`config.mk`:
```
export PLATFORM = ihp-sg13g2
export DESIGN_NAME = fe_iq_flat
export DESIGN_NICKNAME = d
export VERILOG_FILES = /design/src/rtl/fe_iq_if.sv /design/src/rtl/fe_iq.sv /design/src/flat_wrapper.sv
export SDC_FILE = /design/constraint.sdc
export NUM_CORES = 1
export LEC_CHECK = 0
export BUFFER_PORTS_ARGS = -buffer_cell sg13g2_buf_2
export CORE_MARGIN = 30
export CORE_UTILIZATION = 55
export DETAILED_ROUTE_END_ITERATION = 10
export PLACE_DENSITY = 0.84
export SETUP_SLACK_MARGIN = 0.1
export SYNTH_ARGS = -nofsm -noshare
export SYNTH_HDL_FRONTEND = slang
export SYNTH_SLANG_ARGS = --single-unit
export TNS_END_PERCENT = 20
```
`constraint.sdc`:
```
create_clock -name clk -period 1.7 [get_ports clk]
set_input_delay 0.085 -clock clk [delete_from_list [all_inputs] [get_ports clk]]
set_output_delay 0.085 -clock clk [all_outputs]
set_load 0.01 [all_outputs]
```
`src/rtl/fe_iq_if.sv`:
```
// Packet types and the fetch/decode handshake bundle for the fe_iq instruction queue.
// The queue drives the slave modport; the fetch/decode environment drives the master modport.
package fe_iq_pkg;

  typedef struct packed {
    logic [31:0] pc;
    logic [31:0] insn;
  } t_instr_pkt;

  typedef struct packed {
    logic        valid;
    logic [31:0] pc;
  } t_nuke_pkt;

  typedef struct packed {
    logic        valid;
    logic [31:0] target;
  } t_br_mispred_pkt;

endpackage

interface fe_iq_if;

  logic                   valid_fe0;
  fe_iq_pkg::t_instr_pkt  instr_fe0;
  logic                   iq_ready_fe0;
  logic                   valid_fe1;
  fe_iq_pkg::t_instr_pkt  instr_fe1;
  logic                   decode_ready_de0;

  modport slave (
    input  valid_fe0,
    input  instr_fe0,
    input  decode_ready_de0,
    output iq_ready_fe0,
    output valid_fe1,
    output instr_fe1
  );

  modport master (
    output valid_fe0,
    output instr_fe0,
    output decode_ready_de0,
    input  iq_ready_fe0,
    input  valid_fe1,
    input  instr_fe1
  );

endinterface

```
`src/rtl/fe_iq.sv`:
```
// Fetch-to-decode instruction queue with flush on nuke or branch mispredict.
// Define IQ_BYPASS_EN to let fetch reach decode in the same cycle when the queue is empty.
module fe_iq
  import fe_iq_pkg::*;
#(
  parameter int unsigned DEPTH = 4,
  localparam int unsigned PTR_W = $clog2(DEPTH) + 1
) (
  input  logic              clk,
  input  logic              reset,
  fe_iq_if.slave            iq,
  input  t_nuke_pkt         nuke_rb1,
  input  t_br_mispred_pkt   br_mispred_ex0,
  output logic [PTR_W-1:0]  iq_count
);

  localparam int unsigned IDX_W = PTR_W - 1;
  localparam logic [PTR_W-1:0] FULL_XOR = {1'b1, {IDX_W{1'b0}}};

  t_instr_pkt       mem [DEPTH];
  logic [PTR_W-1:0] wr_ptr_q, wr_ptr_d;
  logic [PTR_W-1:0] rd_ptr_q, rd_ptr_d;
  logic             flush, full, empty, enq, deq, bypass;

  always_comb begin
    flush           = nuke_rb1.valid | br_mispred_ex0.valid;
    full            = (wr_ptr_q ^ rd_ptr_q) == FULL_XOR;
    empty           = wr_ptr_q == rd_ptr_q;
    iq_count        = wr_ptr_q - rd_ptr_q;
    iq.iq_ready_fe0 = ~full;
`ifdef IQ_BYPASS_EN
    // Empty queue with decode ready: packet goes straight through, storage untouched.
    bypass          = empty & ~flush & iq.valid_fe0 & iq.decode_ready_de0;
    iq.valid_fe1    = (~empty | iq.valid_fe0) & ~flush;
    iq.instr_fe1    = empty ? iq.instr_fe0 : mem[rd_ptr_q[IDX_W-1:0]];
`else
    bypass          = 1'b0;
    iq.valid_fe1    = ~empty & ~flush;
    iq.instr_fe1    = mem[rd_ptr_q[IDX_W-1:0]];
`endif
    enq             = iq.valid_fe0 & ~full & ~flush & ~bypass;
    deq             = iq.valid_fe1 & iq.decode_ready_de0 & ~empty;
  end

  always_comb begin
    wr_ptr_d = wr_ptr_q;
    rd_ptr_d = rd_ptr_q;
    if (flush) begin
      wr_ptr_d = '0;
      rd_ptr_d = '0;
    end else begin
      if (enq) wr_ptr_d = wr_ptr_q + PTR_W'(1);
      if (deq) rd_ptr_d = rd_ptr_q + PTR_W'(1);
    end
  end

  always_ff @(posedge clk) begin
    if (!reset) begin
      wr_ptr_q <= '0;
      rd_ptr_q <= '0;
    end else begin
      wr_ptr_q <= wr_ptr_d;
      rd_ptr_q <= rd_ptr_d;
    end
  end

  // Entry storage is never cleared; the pointers alone define what is live.
  always_ff @(posedge clk) begin
    if (reset && enq) mem[wr_ptr_q[IDX_W-1:0]] <= iq.instr_fe0;
  end

`ifdef ASSERT
  a_no_enq_full: assert property (@(posedge clk) disable iff (!reset) !(enq && full));
  a_no_deq_empty: assert property (@(posedge clk) disable iff (!reset) !(deq && empty));
  a_count_max: assert property (@(posedge clk) disable iff (!reset) iq_count <= PTR_W'(DEPTH));
  a_fetch_stable: assert property (@(posedge clk) disable iff (!reset)
    (iq.valid_fe0 && !iq.iq_ready_fe0 && !flush) |=> (!iq.valid_fe0 || $stable(iq.instr_fe0)));
`endif

endmodule

```
`src/flat_wrapper.sv`:
```
// flat-port wrapper written by rule: the top's interface ports become plain ports
module fe_iq_flat import fe_iq_pkg::*;
#(
  parameter int unsigned DEPTH = 4,
  localparam int unsigned PTR_W = $clog2(DEPTH) + 1
)
  (clk, reset, nuke_rb1, br_mispred_ex0, iq_count, iq_valid_fe0, iq_instr_fe0, iq_decode_ready_de0, iq_iq_ready_fe0, iq_valid_fe1, iq_instr_fe1);
  fe_iq_if iq_i ();
  input  logic clk;
  input  logic reset;
  input  t_nuke_pkt nuke_rb1;
  input  t_br_mispred_pkt br_mispred_ex0;
  output logic [PTR_W-1:0] iq_count;
  input wire logic [$bits(iq_i.valid_fe0)-1:0] iq_valid_fe0;
  input wire logic [$bits(iq_i.instr_fe0)-1:0] iq_instr_fe0;
  input wire logic [$bits(iq_i.decode_ready_de0)-1:0] iq_decode_ready_de0;
  output wire logic [$bits(iq_i.iq_ready_fe0)-1:0] iq_iq_ready_fe0;
  output wire logic [$bits(iq_i.valid_fe1)-1:0] iq_valid_fe1;
  output wire logic [$bits(iq_i.instr_fe1)-1:0] iq_instr_fe1;
  assign iq_i.valid_fe0 = iq_valid_fe0;
  assign iq_i.instr_fe0 = iq_instr_fe0;
  assign iq_i.decode_ready_de0 = iq_decode_ready_de0;
  assign iq_iq_ready_fe0 = iq_i.iq_ready_fe0;
  assign iq_valid_fe1 = iq_i.valid_fe1;
  assign iq_instr_fe1 = iq_i.instr_fe1;
  fe_iq #(.DEPTH(DEPTH)) u_core (.clk(clk), .reset(reset), .iq(iq_i), .nuke_rb1(nuke_rb1), .br_mispred_ex0(br_mispred_ex0), .iq_count(iq_count));
endmodule
```
`ihp-sg13g2_excerpts/config.mk`:
```
# From ihp-sg13g2/config.mk (excerpt)
# The design's config.mk overrides what is set with ?=.
export DONT_USE_CELLS += \
sg13g2_lgcp_1 \
sg13g2_sighold \
sg13g2_slgcp_1 \
sg13g2_dfrbp_2
export CORE_MARGIN ?= 17.5
export PLACE_DENSITY ?= 0.65
export MIN_ROUTING_LAYER    ?= Metal2
export MAX_ROUTING_LAYER    ?= Metal5
```
`ihp-sg13g2_excerpts/tech.lef`:
```
# From ihp-sg13g2/lef/sg13g2_tech.lef (excerpt)
LAYER Metal1
  TYPE ROUTING ;
  DIRECTION HORIZONTAL ;
  PITCH 0.42 ;
  WIDTH 0.16 ;
END Metal1
LAYER Metal2
  TYPE ROUTING ;
  DIRECTION VERTICAL ;
  PITCH 0.48 ;
  WIDTH 0.20 ;
END Metal2
LAYER Metal3
  TYPE ROUTING ;
  DIRECTION HORIZONTAL ;
  PITCH 0.42 ;
  WIDTH 0.20 ;
END Metal3
LAYER Metal4
  TYPE ROUTING ;
  DIRECTION VERTICAL ;
  PITCH 0.48 ;
  WIDTH 0.20 ;
END Metal4
LAYER Metal5
  TYPE ROUTING ;
  DIRECTION HORIZONTAL ;
  PITCH 0.42 ;
  WIDTH 0.20 ;
END Metal5
# From ihp-sg13g2/lef/sg13g2_stdcell.lef (excerpt)
SITE CoreSite
  CLASS CORE ;
  SIZE 0.48 BY 3.78 ;
END CoreSite
```
`ihp-sg13g2_excerpts/setRC.tcl`:
```
# From ihp-sg13g2/setRC.tcl (excerpt)
# Resistance in kohm and capacitance in pF, per um of wire. Final timing uses extracted values instead.
set_layer_rc -layer Metal2 -resistance 2.53519E-03 -capacitance 1.69121E-04
set_layer_rc -layer Metal3 -resistance 1.54329E-03 -capacitance 1.82832E-04
set_layer_rc -layer Metal4 -resistance 6.31424E-04 -capacitance 1.66454E-04
set_layer_rc -layer Metal5 -resistance 6.84051E-04 -capacitance 8.57431E-05
set_wire_rc -signal -resistance 2.07259E-03 -capacitance 1.73072E-04
set_wire_rc -clock -resistance 2.48603E-03 -capacitance 1.44812E-04
```
`ihp-sg13g2_excerpts/cells.lib`:
```
/* An excerpt, not the whole library; the values are those that the flow read. It holds, for a
   selection of cell families, the type with the most instances after synthesis (run 1). Some cells
   of the worst setup path after synthesis (run 1) are included. Some of that path's arcs have their
   delay table, in full. Of an arc's conditions, only those that set its delay on the path are kept.
   Other cells, attributes and tables are omitted. */
/* ihp-sg13g2/lib/sg13g2_stdcell_typ_1p20V_25C.lib */
library (sg13g2_stdcell_typ_1p20V_25C) {
  delay_model : table_lookup;
  capacitive_load_unit (1,pf);
  leakage_power_unit : "1pW";
  time_unit : "1ns";
  voltage_unit : "1V";
  nom_temperature : 25;
  nom_voltage : 1.2;
  operating_conditions (sg13g2_stdcell_typ_1p20V_25C) {
    process : 1;
    temperature : 25;
    voltage : 1.2;
  }
  lu_table_template (TIMING_DELAY_7x7ds1) {
    variable_1 : input_net_transition;
    variable_2 : total_output_net_capacitance;
  }
  cell (sg13g2_a21oi_1) {
    area : 9.072;
    cell_leakage_power : 114.477;
    pin (Y) {
      direction : "output";
      function : "!((A1*A2)+B1)";
    }
    pin (A1) {
      direction : "input";
      capacitance : 0.00301392;
    }
    pin (A2) {
      direction : "input";
      capacitance : 0.00304949;
    }
    pin (B1) {
      direction : "input";
      capacitance : 0.00287829;
    }
  }
  cell (sg13g2_buf_2) {
    area : 9.072;
    cell_leakage_power : 181.545;
    pin (X) {
      direction : "output";
      function : "A";
    }
    pin (A) {
      direction : "input";
      capacitance : 0.00261926;
    }
  }
  cell (sg13g2_buf_8) {
    area : 23.5872;
    pin (X) {
      direction : "output";
      function : "A";
      timing () {
        related_pin : "A";
        timing_sense : positive_unate;
        timing_type : combinational;
        cell_rise (TIMING_DELAY_7x7ds1) {
          index_1 ("0.0186, 0.0966, 0.174, 0.3294, 0.6408, 1.263, 2.5074");
          index_2 ("0.001, 0.1872, 0.312, 0.5184, 0.864, 1.44, 2.4");
          values ( \
            "0.0558704, 0.128711, 0.172578, 0.244419, 0.365035, 0.565099, 0.898737", \
            "0.0936785, 0.167695, 0.211413, 0.283443, 0.403843, 0.604508, 0.938082", \
            "0.118276, 0.194256, 0.23788, 0.309986, 0.430223, 0.630608, 0.964049", \
            "0.153844, 0.234287, 0.277558, 0.348997, 0.468887, 0.668695, 1.00243", \
            "0.202884, 0.292883, 0.335451, 0.406911, 0.526009, 0.725633, 1.05896", \
            "0.269509, 0.377137, 0.419155, 0.489546, 0.608051, 0.806617, 1.13888", \
            "0.359444, 0.487487, 0.536873, 0.606497, 0.725066, 0.923544, 1.25452" \
          );
        }
      }
    }
    pin (A) {
      direction : "input";
      capacitance : 0.00856578;
    }
  }
  cell (sg13g2_dfrbpq_1) {
    area : 48.9888;
    cell_leakage_power : 510.516;
    pin (Q) {
      direction : "output";
      function : "IQ";
    }
    pin (CLK) {
      direction : "input";
      capacitance : 0.00276968;
    }
    pin (D) {
      direction : "input";
      capacitance : 0.00141962;
    }
    pin (RESET_B) {
      direction : "input";
      capacitance : 0.00508666;
    }
    ff (IQ,IQN) {
      clear : "RESET_B'";
      clocked_on : "CLK";
      next_state : "D";
    }
  }
  cell (sg13g2_mux2_1) {
    area : 18.144;
    cell_leakage_power : 246.339;
    pin (X) {
      direction : "output";
      function : "(!S*A0)+(S*A1)";
    }
    pin (A0) {
      direction : "input";
      capacitance : 0.00278055;
    }
    pin (A1) {
      direction : "input";
      capacitance : 0.00288461;
    }
    pin (S) {
      direction : "input";
      capacitance : 0.00505031;
    }
  }
  cell (sg13g2_nand3b_1) {
    area : 12.7008;
    pin (Y) {
      direction : "output";
      function : "!(!A_N*B*C)";
      timing () {
        related_pin : "A_N";
        timing_sense : positive_unate;
        timing_type : combinational;
        cell_rise (TIMING_DELAY_7x7ds1) {
          index_1 ("0.0186, 0.0966, 0.174, 0.3294, 0.6408, 1.263, 2.5074");
          index_2 ("0.001, 0.0234, 0.039, 0.0648, 0.108, 0.18, 0.3");
          values ( \
            "0.0549079, 0.1195, 0.162832, 0.234508, 0.354152, 0.553448, 0.885461", \
            "0.088347, 0.153572, 0.19705, 0.268636, 0.388261, 0.587871, 0.919588", \
            "0.109583, 0.17525, 0.218786, 0.290191, 0.409819, 0.609231, 0.94149", \
            "0.139806, 0.207043, 0.25019, 0.321721, 0.441278, 0.640783, 0.972894", \
            "0.180736, 0.252942, 0.295869, 0.367354, 0.48638, 0.685741, 1.01781", \
            "0.236668, 0.320865, 0.363197, 0.434253, 0.55363, 0.751948, 1.08296", \
            "0.308638, 0.411987, 0.459141, 0.530151, 0.649159, 0.848522, 1.18019" \
          );
        }
      }
    }
    pin (A_N) {
      direction : "input";
      capacitance : 0.00222256;
    }
    pin (B) {
      direction : "input";
      capacitance : 0.00297309;
    }
    pin (C) {
      direction : "input";
      capacitance : 0.00298984;
    }
  }
  cell (sg13g2_xor2_1) {
    area : 14.5152;
    pin (X) {
      direction : "output";
      function : "(A^B)";
      timing () {
        related_pin : "A";
        timing_sense : positive_unate;
        timing_type : combinational;
        when : "!B";
        cell_rise (TIMING_DELAY_7x7ds1) {
          index_1 ("0.0186, 0.0966, 0.174, 0.3294, 0.6408, 1.263, 2.5074");
          index_2 ("0.001, 0.0234, 0.039, 0.0648, 0.108, 0.18, 0.3");
          values ( \
            "0.0718354, 0.20564, 0.296091, 0.445045, 0.694123, 1.10901, 1.8009", \
            "0.108702, 0.241829, 0.332504, 0.481608, 0.731002, 1.14627, 1.83807", \
            "0.133612, 0.266107, 0.356604, 0.505868, 0.755481, 1.17018, 1.86198", \
            "0.170334, 0.302101, 0.392365, 0.541445, 0.790967, 1.2063, 1.8977", \
            "0.222817, 0.356297, 0.446345, 0.594935, 0.844276, 1.25952, 1.95092", \
            "0.293503, 0.432867, 0.521934, 0.669898, 0.91868, 1.33356, 2.0253", \
            "0.387629, 0.541088, 0.629822, 0.776436, 1.02483, 1.43892, 2.13028" \
          );
        }
      }
    }
    pin (A) {
      direction : "input";
      capacitance : 0.00574527;
    }
    pin (B) {
      direction : "input";
      capacitance : 0.00513561;
    }
  }
}
```
; Word level (Yosys, flattened, before mapping)
; Memories as Yosys holds them, arrays and structs flattened. A register that Yosys moved wholly into a read port is not among the register bits.
; Cells that the tools add are included.
[classes]
mux = 4
div = 0
magnitude_cmp = 0
n_reduce_logical = 2
bitwise_logic = 11
eq_ne = 2
n_addsub = 3
shifts = 0
mul = 0
[ops]
columns = op, n
row1 = "3-bit by 1-bit adder with 3-bit output, second input constant", 2
row2 = 1-bit bitwise AND, 5
row3 = 2-bit 2-to-1 mux, 2
row4 = 1-bit NOT, 4
row5 = 3-bit equality test, 1
row6 = "3-bit equality test, second input constant", 1
row7 = 3-bit subtractor, 1
row8 = 3-bit bitwise XOR, 1
row9 = 1-bit 2-to-1 mux, 2
row10 = 2-bit OR reduction, 1
row11 = 1-bit logical AND, 1
row12 = 1-bit bitwise OR, 1
[word_totals]
latchBits = 0
memories = 1
romBits = 0
elab_cells = 25
inputBits = 134
reg_bits = 6
ram_bits = 256
out_inout_bits = 69
[mem_list]
columns = memory, depth, word_bits, read_ports, rd_ports_with_merged_regs, write_ports, line_no
row1 = u_core.mem, 4, 64, 1, 1, 1, fe_iq.sv:20  ; t_instr_pkt mem [DEPTH];

; Longest topological paths before layout
; Gate-level depths: netlist (run 1).
[logic_depth]
depth_word = 8
ltp_mapped = 9

; Worst setup path before layout (run 1)
; No wires, ideal clock.
[synth_path]
path_type = register -> register
start = register u_core.wr_ptr_q[0]
end = memory u_core.mem[0][0] (netlist bit)
n_path_buf = 4
path_stages_with_launch = 9
setup_ns = 0.122
arrival_ns = 1.200
path_slack_ns = 0.378
path_cell_list = dfrbpq_1 -> buf_16 -> xor2_1 -> nand3b_1 -> buf_4 -> and4_1 -> buf_8 -> buf_8 -> mux2_1
[synth_between]
elab_chain_len = 8
[synth_lines]
columns = item, line_no
row1 = from (decl), fe_iq.sv:21  ; logic [PTR_W-1:0] wr_ptr_q, wr_ptr_d;
row2 = from (signal assigned), fe_iq.sv:62  ; wr_ptr_q <= wr_ptr_d;
row3 = 3-bit bitwise XOR, fe_iq.sv:27  ; full = (wr_ptr_q ^ rd_ptr_q) == FULL_XOR;
row4 = 3-bit equality test, fe_iq.sv:27
row5 = 1-bit NOT, --
row6 = net iq_iq_ready_fe0, flat_wrapper.sv:17  ; output wire logic [$bits(iq_i.iq_ready_fe0)-1:0] iq_iq_ready_fe0;
row7 = 1-bit bitwise AND (2 in series), fe_iq.sv:41  ; enq = iq.valid_fe0 & ~full & ~flush & ~bypass;
row8 = 1-bit logical AND, fe_iq.sv:69  ; if (reset && enq) mem[wr_ptr_q[IDX_W-1:0]] <= iq.instr_fe0;
row9 = 1-bit 2-to-1 mux, fe_iq.sv:69
row10 = 1-bit 2-to-1 mux (not written as such), fe_iq.sv:69
row11 = to (decl), fe_iq.sv:20
; The timed path passes the listed nets, and every way through them passes these cells.

; Final worst setup path (run 1)
[layout_path]
start = register u_core.wr_ptr_q[0]
end = memory u_core.mem[0][63] (netlist bit)
[layout_between]
elab_chain_len = 8
[layout_lines]
columns = item, line_no
row1 = 3-bit bitwise XOR, fe_iq.sv:27
row2 = 3-bit equality test, fe_iq.sv:27
row3 = 1-bit NOT, fe_iq.sv:41
row4 = 1-bit bitwise AND (2 in series), fe_iq.sv:41
row5 = 1-bit logical AND, fe_iq.sv:69
row6 = 1-bit 2-to-1 mux, fe_iq.sv:69
row7 = 1-bit 2-to-1 mux (not written as such), fe_iq.sv:69
; Several ways; a longest one is shown, not always the timed one.

; Cells and area after synthesis (run 1), for the excerpt's cell types
[synth_cells_by_type]
columns = cell_type, n, area_um2
row1 = dfrbpq_1, 264, 12933.0
row2 = mux2_1, 252, 4572.3
row3 = buf_2, 14, 127.0
row4 = buf_8, 9, 212.3
row5 = a21oi_1, 6, 54.4
row6 = xor2_1, 2, 29.0
row7 = nand3b_1, 1, 12.7
row8 = types not in the excerpt (21), 134, 3623.4
row9 = all cells, 682, 21564.1

; Slew, load and delay along the worst setup path after synthesis (run 1)
; No wires, ideal clock.
[synth_path_start]
path_type = register -> register
launch_clk_at_ns = 0.0000
[synth_path_arcs]
columns = cell_type, arc, edges, input_transition_ns, load_cap_pF, cell_delay_ns, out_arrival_ns
row1 = dfrbpq_1, CLK->Q, rise->rise, 0.0000, 0.0173, 0.1948, 0.1948
row2 = buf_16, A->X, rise->rise, 0.0798, 0.0230, 0.0899, 0.2848
row3 = xor2_1, A->X, rise->rise, 0.0226, 0.0179, 0.1749, 0.4597
row4 = nand3b_1, A_N->Y, rise->rise, 0.1746, 0.0039, 0.1181, 0.5778
row5 = buf_4, A->X, rise->rise, 0.0538, 0.0276, 0.1115, 0.6893
row6 = and4_1, B->X, rise->rise, 0.0455, 0.0087, 0.1664, 0.8557
row7 = buf_8, A->X, rise->rise, 0.0607, 0.0726, 0.1046, 0.9603
row8 = buf_8, A->X, rise->rise, 0.0504, 0.0510, 0.0910, 1.0513
row9 = mux2_1, S->X, rise->fall, 0.0398, 0.0014, 0.1489, 1.2002
[synth_path_end]
arrival_ns = 1.2002
t_required_ns = 1.5784
path_slack_ns = 0.3782

==> impl_metrics.json, run 1 <==
{
  "wl_metal3_mm": 14.85,
  "syn2layout_area_growth_pct": 27.53,
  "ios": 203,
  "hpwlAfterDp_mm": 27.47,
  "metal2Wirelength_mm": 22.47,
  "syn_avg_cell_area_um2": 31.62,
  "p_leak_uw": 0.9480,
  "hold_viol_final": 0,
  "drv_fanout": 0,
  "clock_path_buffers": 3,
  "p_per_area_mw_per_mm2": 585.6,
  "yosysSeqAreaShare_pct": 59.97,
  "grt_pass1_wl_mm": 56.63,
  "status": "complete, no violations",
  "gp_congestion": 0.4994,
  "cpLargestDelayFamily": "simple AND/OR/NAND/NOR gates",
  "dr.first_iter.drc_count": 311,
  "synth_flop_cell": "dfrbpq_1",
  "initial_core_util_pct": 55.48,
  "crit_type": "register to register",
  "finalNetCount": 1360,
  "vdd.ir_drop.worst_mv": 7.892,
  "die_h_um": 258.0,
  "path_buf_inv": 2,
  "cp.arrival_ns": 1.67,
  "track_usage_pct": 7.374,
  "std_cell_rows": 52,
  "maxSlewViolCount": 0,
  "die-area_mm2": 0.06657,
  "yosys_warnings": 1,
  "dr.pass1.iters": 4,
  "setup_violations": 0,
  "antenna_found_initial": 0,
  "cts_tree": "built",
  "port_buffers": 138,
  "hold_class": "primary input to register",
  "clock_skew_ns": 0.006741,
  "via_per_inst": 5.543,
  "num_vias": 6824,
  "grt_pass1_vias": 7716,
  "htree_levels": 3,
  "regToRegSetupSlack_ns": 0.21,
  "grt_max_degree": 9,
  "tightest_slew_ns": 0.3494,
  "avgRoutedWirePerCell_um": 30.64,
  "nFillCells": 1507,
  "min_period_ns": 1.491,
  "max_cap_violations": 0,
  "crit_chain": "xor2_1, nand3b_1, and4_1, buf_4, buf_2, mux2_1",
  "tap_cells": 0,
  "fp.dieW_um": 258.0,
  "setup_tns_ns": 0,
  "drive_gt1_share_pct": 18.44,
  "gr-total-overflow": 0,
  "metal4_length_um": 393,
  "grt_setup_unrepaired": "yes",
  "antenna_cells": 0,
  "startpoint_type": "register",
  "wl_mm": 37.72,
  "core-area_mm2": 0.03887,
  "drc": 0,
  "p_total_uw": 16100,
  "path_clk_slew_ns": 0.03,
  "numCtsBuffers": 42,
  "clk_latency_ns": 0.30,
  "max_freq_ghz": 0.6709,
  "slowest_stage": "dfrbpq_1",
  "antenna_left": 0,
  "clock-sinks": 264,
  "ys_ff_latch": 264,
  "period_share_pct": 87.68,
  "path_max_fanout": 8,
  "syn_area_mm2": 0.02156,
  "clockRootBuffer": "buf_8",
  "postSynthCellCount": 682,
  "crit_required_ns": 1.87,
  "synth_cell_type_count": 28,
  "end_kind": "register",
  "max_slew_margin_pct": 86.07,
  "slowest_delay_ns": 0.25
}
metrics by stage:
stage,instances,worst slack (ns),instance area (µm²),util (%),hold WS (ns)
after CTS,1229,0.1929,27470,70.66,0.0009491
after detailed placement,1115,0.05319,24390,62.76,0.3022
after global placement,1115,0.08895,24390,62.76,0.3017
final,1231,0.2094,27500,70.75,0.03320
after floorplan,945,0.3782,23470,-,0.1976
after global routing,1231,0.08283,27500,70.75,0.02426
tightest hold or removal path, delay by kind of cell:
kind                   cells  cell delay, ns
AO/OA/AOI/OAI              1            0.03
buffers and inverters      1            0.07
AND/OR/NAND/NOR            2            0.11
synthesized netlist by cell type, types with 3 or more instances:
library cell  number  area share [%]
mux4_1            64              11
buf_4              3            0.20
mux2_2             4            0.37
nor2_1             3            0.10
dfrbpq_1         264              60
a21oi_1            6            0.25
buf_16            13             2.7
or3_1              3            0.18
o21ai_1            4            0.17
buf_1             10            0.34
buf_8              9            0.98
mux2_1           252              21
xnor2_1            4            0.27
nand4_1            3            0.15
nor2b_1            5            0.21
and2_1             3            0.13
buf_2             14            0.59
nand2_1            5            0.17
cells by family after synthesis:
logic type | after synthesis | synth area share, %
multiplexers | 320 | 32.88
buffers and inverters | 51 | 4.897
AND/OR/NAND/NOR | 30 | 1.388
AO/OA/AOI/OAI | 10 | 0.4207
flip-flops | 264 | 59.97
XOR/XNOR | 6 | 0.4039
other | 1 | 0.03366
power breakdown:
group          internal [µW]  switching, µW
clock network           3790           1820
logic                    786            500
registers               9030            169
state kept, by name, summed over array words and instances, names as in the netlist, named ones only:
signal / flops
u_core.rd_ptr_q: 3
u_core.mem: 256
u_core.wr_ptr_q: 3
cells in the final DEF, fill, tap and decap left out, types with 3 or more instances in the layout:
cell type | netlist | layout
nand4_1 | 3 | 3
buf_2 | 14 | 164
mux4_1 | 64 | 64
and2_1 | 3 | 3
dfrbpq_1 | 264 | 264
buf_8 | 9 | 11
mux2_2 | 4 | 4
a21oi_1 | 6 | 6
nand2_1 | 5 | 5
buf_1 | 10 | 48
buf_16 | 13 | 40
xnor2_1 | 4 | 4
nor2b_1 | 5 | 5
dlygate4sd3_1 | 0 | 65
or3_1 | 3 | 3
o21ai_1 | 4 | 4
nor2_1 | 3 | 3
buf_4 | 3 | 7
mux2_1 | 252 | 252
tiehi | 1 | 264
final timing paths:
check,end,cells after the start,from
worst max-delay path,u_core.mem[0][63],6,u_core.wr_ptr_q[0]
worst min-delay path,u_core.wr_ptr_q[0],4,reset
worst max register to register,u_core.mem[0][63],6,u_core.wr_ptr_q[0]
worst min register to register,u_core.mem[1][56],1,u_core.mem[1][56]
area by class of cell:
type                       count  area, µm²  share of cell area [%]
sequential                   264      12930                   47.03
multi-input combinational    366       7568                   27.52
timing repair buffer         286       3046                   11.08
inverter                       2      10.89                 0.03959
tie                          264       1916                   6.967
clock buffer                  49       2027                   7.370
metal layers:
layer | share of wire [%] | global-route usage (%)
Metal2 | 60 | 19.97
Metal3 | 39 | 10.50
Metal4 | 1.0 | 0.04565
Metal5 | 0 | 0
repair_timing:
| item | in CTS | in global routing |
|---|---|---|
| pin swaps | 0 | 0 |
| setup buffers | 2 | 0 |
| setup endpoints to repair | 52 | 10 |
| resized for setup | 0 | 1 |
| hold endpoints to repair | 234 | 2 |
| hold buffers | 63 | 2 |
(Power assumes the default switching activity.)
==> run 2: changes to the inputs <==
--- a/config.mk
+++ b/config.mk
@@ -9,6 +9,7 @@
 export CORE_MARGIN = 30
 export CORE_UTILIZATION = 55
 export DETAILED_ROUTE_END_ITERATION = 10
+export MAX_ROUTING_LAYER = Metal4
 export PLACE_DENSITY = 0.84
 export SETUP_SLACK_MARGIN = 0.1
 export SYNTH_ARGS = -nofsm -noshare
==> impl_metrics.json, run 2 (synthesis results as in run 1) <==
{
  "slowest_delay_ns": 0.25,
  "status": "complete, no violations",
  "internal_power_uw": 13610,
  "gp_congestion": 0.6178,
  "antenna_found_initial": 0,
  "max_cap_violations": 0,
  "r2r-start": "u_core.wr_ptr_q[0]",
  "avgRoutedWirePerCell_um": 30.67,
  "grt_pass1_vias": 7743,
  "antenna_cells": 0,
  "via_per_inst": 5.561,
  "wl_metal3_mm": 14.84,
  "hold_class": "primary input to register",
  "r2r-end": "u_core.mem[2][9]",
  "hold_viol_final": 0,
  "min_to": "u_core.wr_ptr_q[0]",
  "p_seq_share_pct": 57.1,
  "drc": 0,
  "tightest_slew_ns": 0.3709,
  "std_cell_rows": 52,
  "grt_setup_unrepaired": "yes",
  "antenna_left": 0,
  "numCtsBuffers": 42,
  "crit_chain": "xor2_1, nand3b_1, nand4_1, buf_4, buf_1, mux2_1",
  "clock_path_buffers": 3,
  "grt_pass1_wl_mm": 56.87,
  "metal2Wirelength_mm": 22.44,
  "dr.pass1.iters": 4,
  "nFillCells": 1507,
  "finalWorstSetupSlack_ns": 0.2139,
  "die_h_um": 258.0,
  "reg2reg_depth": 6,
  "cts_tree": "built",
  "p_total_uw": 16110,
  "regArea_mm2": 0.01293,
  "clock-sinks": 264,
  "p_sw_share_pct": 15.49,
  "core-area_mm2": 0.03887,
  "hold_depth": 4,
  "track_usage_pct": 10.20,
  "finalNetCount": 1360,
  "layout.cells.non_filler": 1231,
  "ios": 203,
  "end_kind": "register",
  "p_per_area_mw_per_mm2": 585.7,
  "most-common-layout-cells": "264 x dfrbpq_1, 264 x tiehi, 252 x mux2_1",
  "max_slew_margin_pct": 85.21,
  "grt_max_degree": 9,
  "tap_cells": 0,
  "die-area_mm2": 0.06657,
  "clockRootBuffer": "buf_8",
  "maxSlewViolCount": 0,
  "p_clk_share_pct": 34.9,
  "startpoint_type": "register",
  "min_period_ns": 1.486,
  "max_freq_ghz": 0.6729,
  "drive_gt1_share_pct": 18.44,
  "period_share_pct": 87.42,
  "initial_core_util_pct": 55.48,
  "setup_tns_ns": 0,
  "clk_latency_ns": 0.30,
  "path_clk_slew_ns": 0.03,
  "dr.first_iter.drc_count": 335,
  "syn2layout_area_growth_pct": 27.53,
  "cpLargestDelayFamily": "buffers and inverters",
  "path_max_fanout": 8,
  "num_vias": 6845,
  "fp.dieW_um": 258.0,
  "crit_required_ns": 1.88,
  "comb_power_share_pct": 8.0,
  "switchingPower_uw": 2496,
  "gr-total-overflow": 0,
  "path_buf_inv": 2,
  "clock_skew_ns": 0.004959,
  "wl_mm": 37.76,
  "place_inst": 1115,
  "vdd.ir_drop.worst_mv": 7.969,
  "htree_levels": 3,
  "crit_type": "register to register",
  "p_leak_uw": 0.9480,
  "cp.arrival_ns": 1.66,
  "slowest_stage": "buf_1",
  "port_buffers": 138,
  "hold_start": "reset",
  "regToRegSetupSlack_ns": 0.21,
  "hpwlAfterDp_mm": 27.47,
  "metal4_length_um": 475,
  "setup_violations": 0,
  "pre_cts_ws_ns": 0.05319,
  "drv_fanout": 0,
  "multiInputGateArea_mm2": 0.007568,
  "largest_reg_flops": 256
}
[run 2: cell counts in the layout (fill, tap and decap cells not counted)]
Identical to the previous run, type by type.
[run 2: timing repair]
item | in CTS | in global routing
hold endpoints to repair | 234 | 2
resized for setup | 0 | 1
hold buffers | 63 | 2
setup endpoints to repair | 52 | 9
pin swaps | 0 | 0
cloned | 0 | 0
setup buffers | 2 | 0
[run 2: worst min-delay path: cells and delay by family]
family          cells  cell delay (ns)
buf+inv             1             0.07
compound gates      1             0.03
simple gates        2             0.11
[run 2: layout make-up]
type,instances,area share [%]
tie cells,264,6.967
flip-flops and latches,264,47.03
inverters,2,0.03959
repair buffers,286,11.08
clock buffers,49,7.370
multi-input cells,366,27.52
[run 2: worst max-delay path by stage]
stage                             startpoint                 to  slack, ns  depth (start not counted)
after floorplan           u_core.wr_ptr_q[0]   u_core.mem[0][0]       0.38                          8
after global placement    u_core.wr_ptr_q[0]  u_core.mem[1][10]       0.09                          6
final                     u_core.wr_ptr_q[0]   u_core.mem[2][9]       0.21                          6
after detailed placement  u_core.wr_ptr_q[0]  u_core.mem[1][16]       0.05                          6
after global routing      u_core.wr_ptr_q[0]   u_core.mem[2][9]       0.08                          6
after CTS                 u_core.wr_ptr_q[0]   u_core.mem[2][2]       0.19                          6
[run 2: layer usage]
metal / vias to the layer above / part of all wire, % / track usage (%)
Metal3: 54 / 39 / 10.51
Metal1: 3665 / - / -
Metal2: 3126 / 59 / 19.97
Metal4: 0 / 1.3 / 0.04565
Metal5: - / 0 / -
[run 2: stage by stage]
step | hold WS, ns | utilization [%] | area [µm²]
6_report | 0.03205 | 70.75 | 27500
2_1_floorplan | 0.1976 | - | 23470
3_5_place_dp | 0.3022 | 62.76 | 24390
3_3_place_gp | 0.3017 | 62.76 | 24390
4_1_cts | 0.0009491 | 70.66 | 27470
5_1_grt | 0.02480 | 70.75 | 27500
[run 2: power groups by stage]
stage | registers [µW] | clock network (µW) | logic [µW]
after CTS | 9200 | 5680 | 1300
after floorplan | 9200 | 0 | 730
final | 9200 | 5620 | 1290
after global placement | 9240 | 0 | 1170
after global routing | 9240 | 5880 | 1400
after detailed placement | 9260 | 0 | 1190
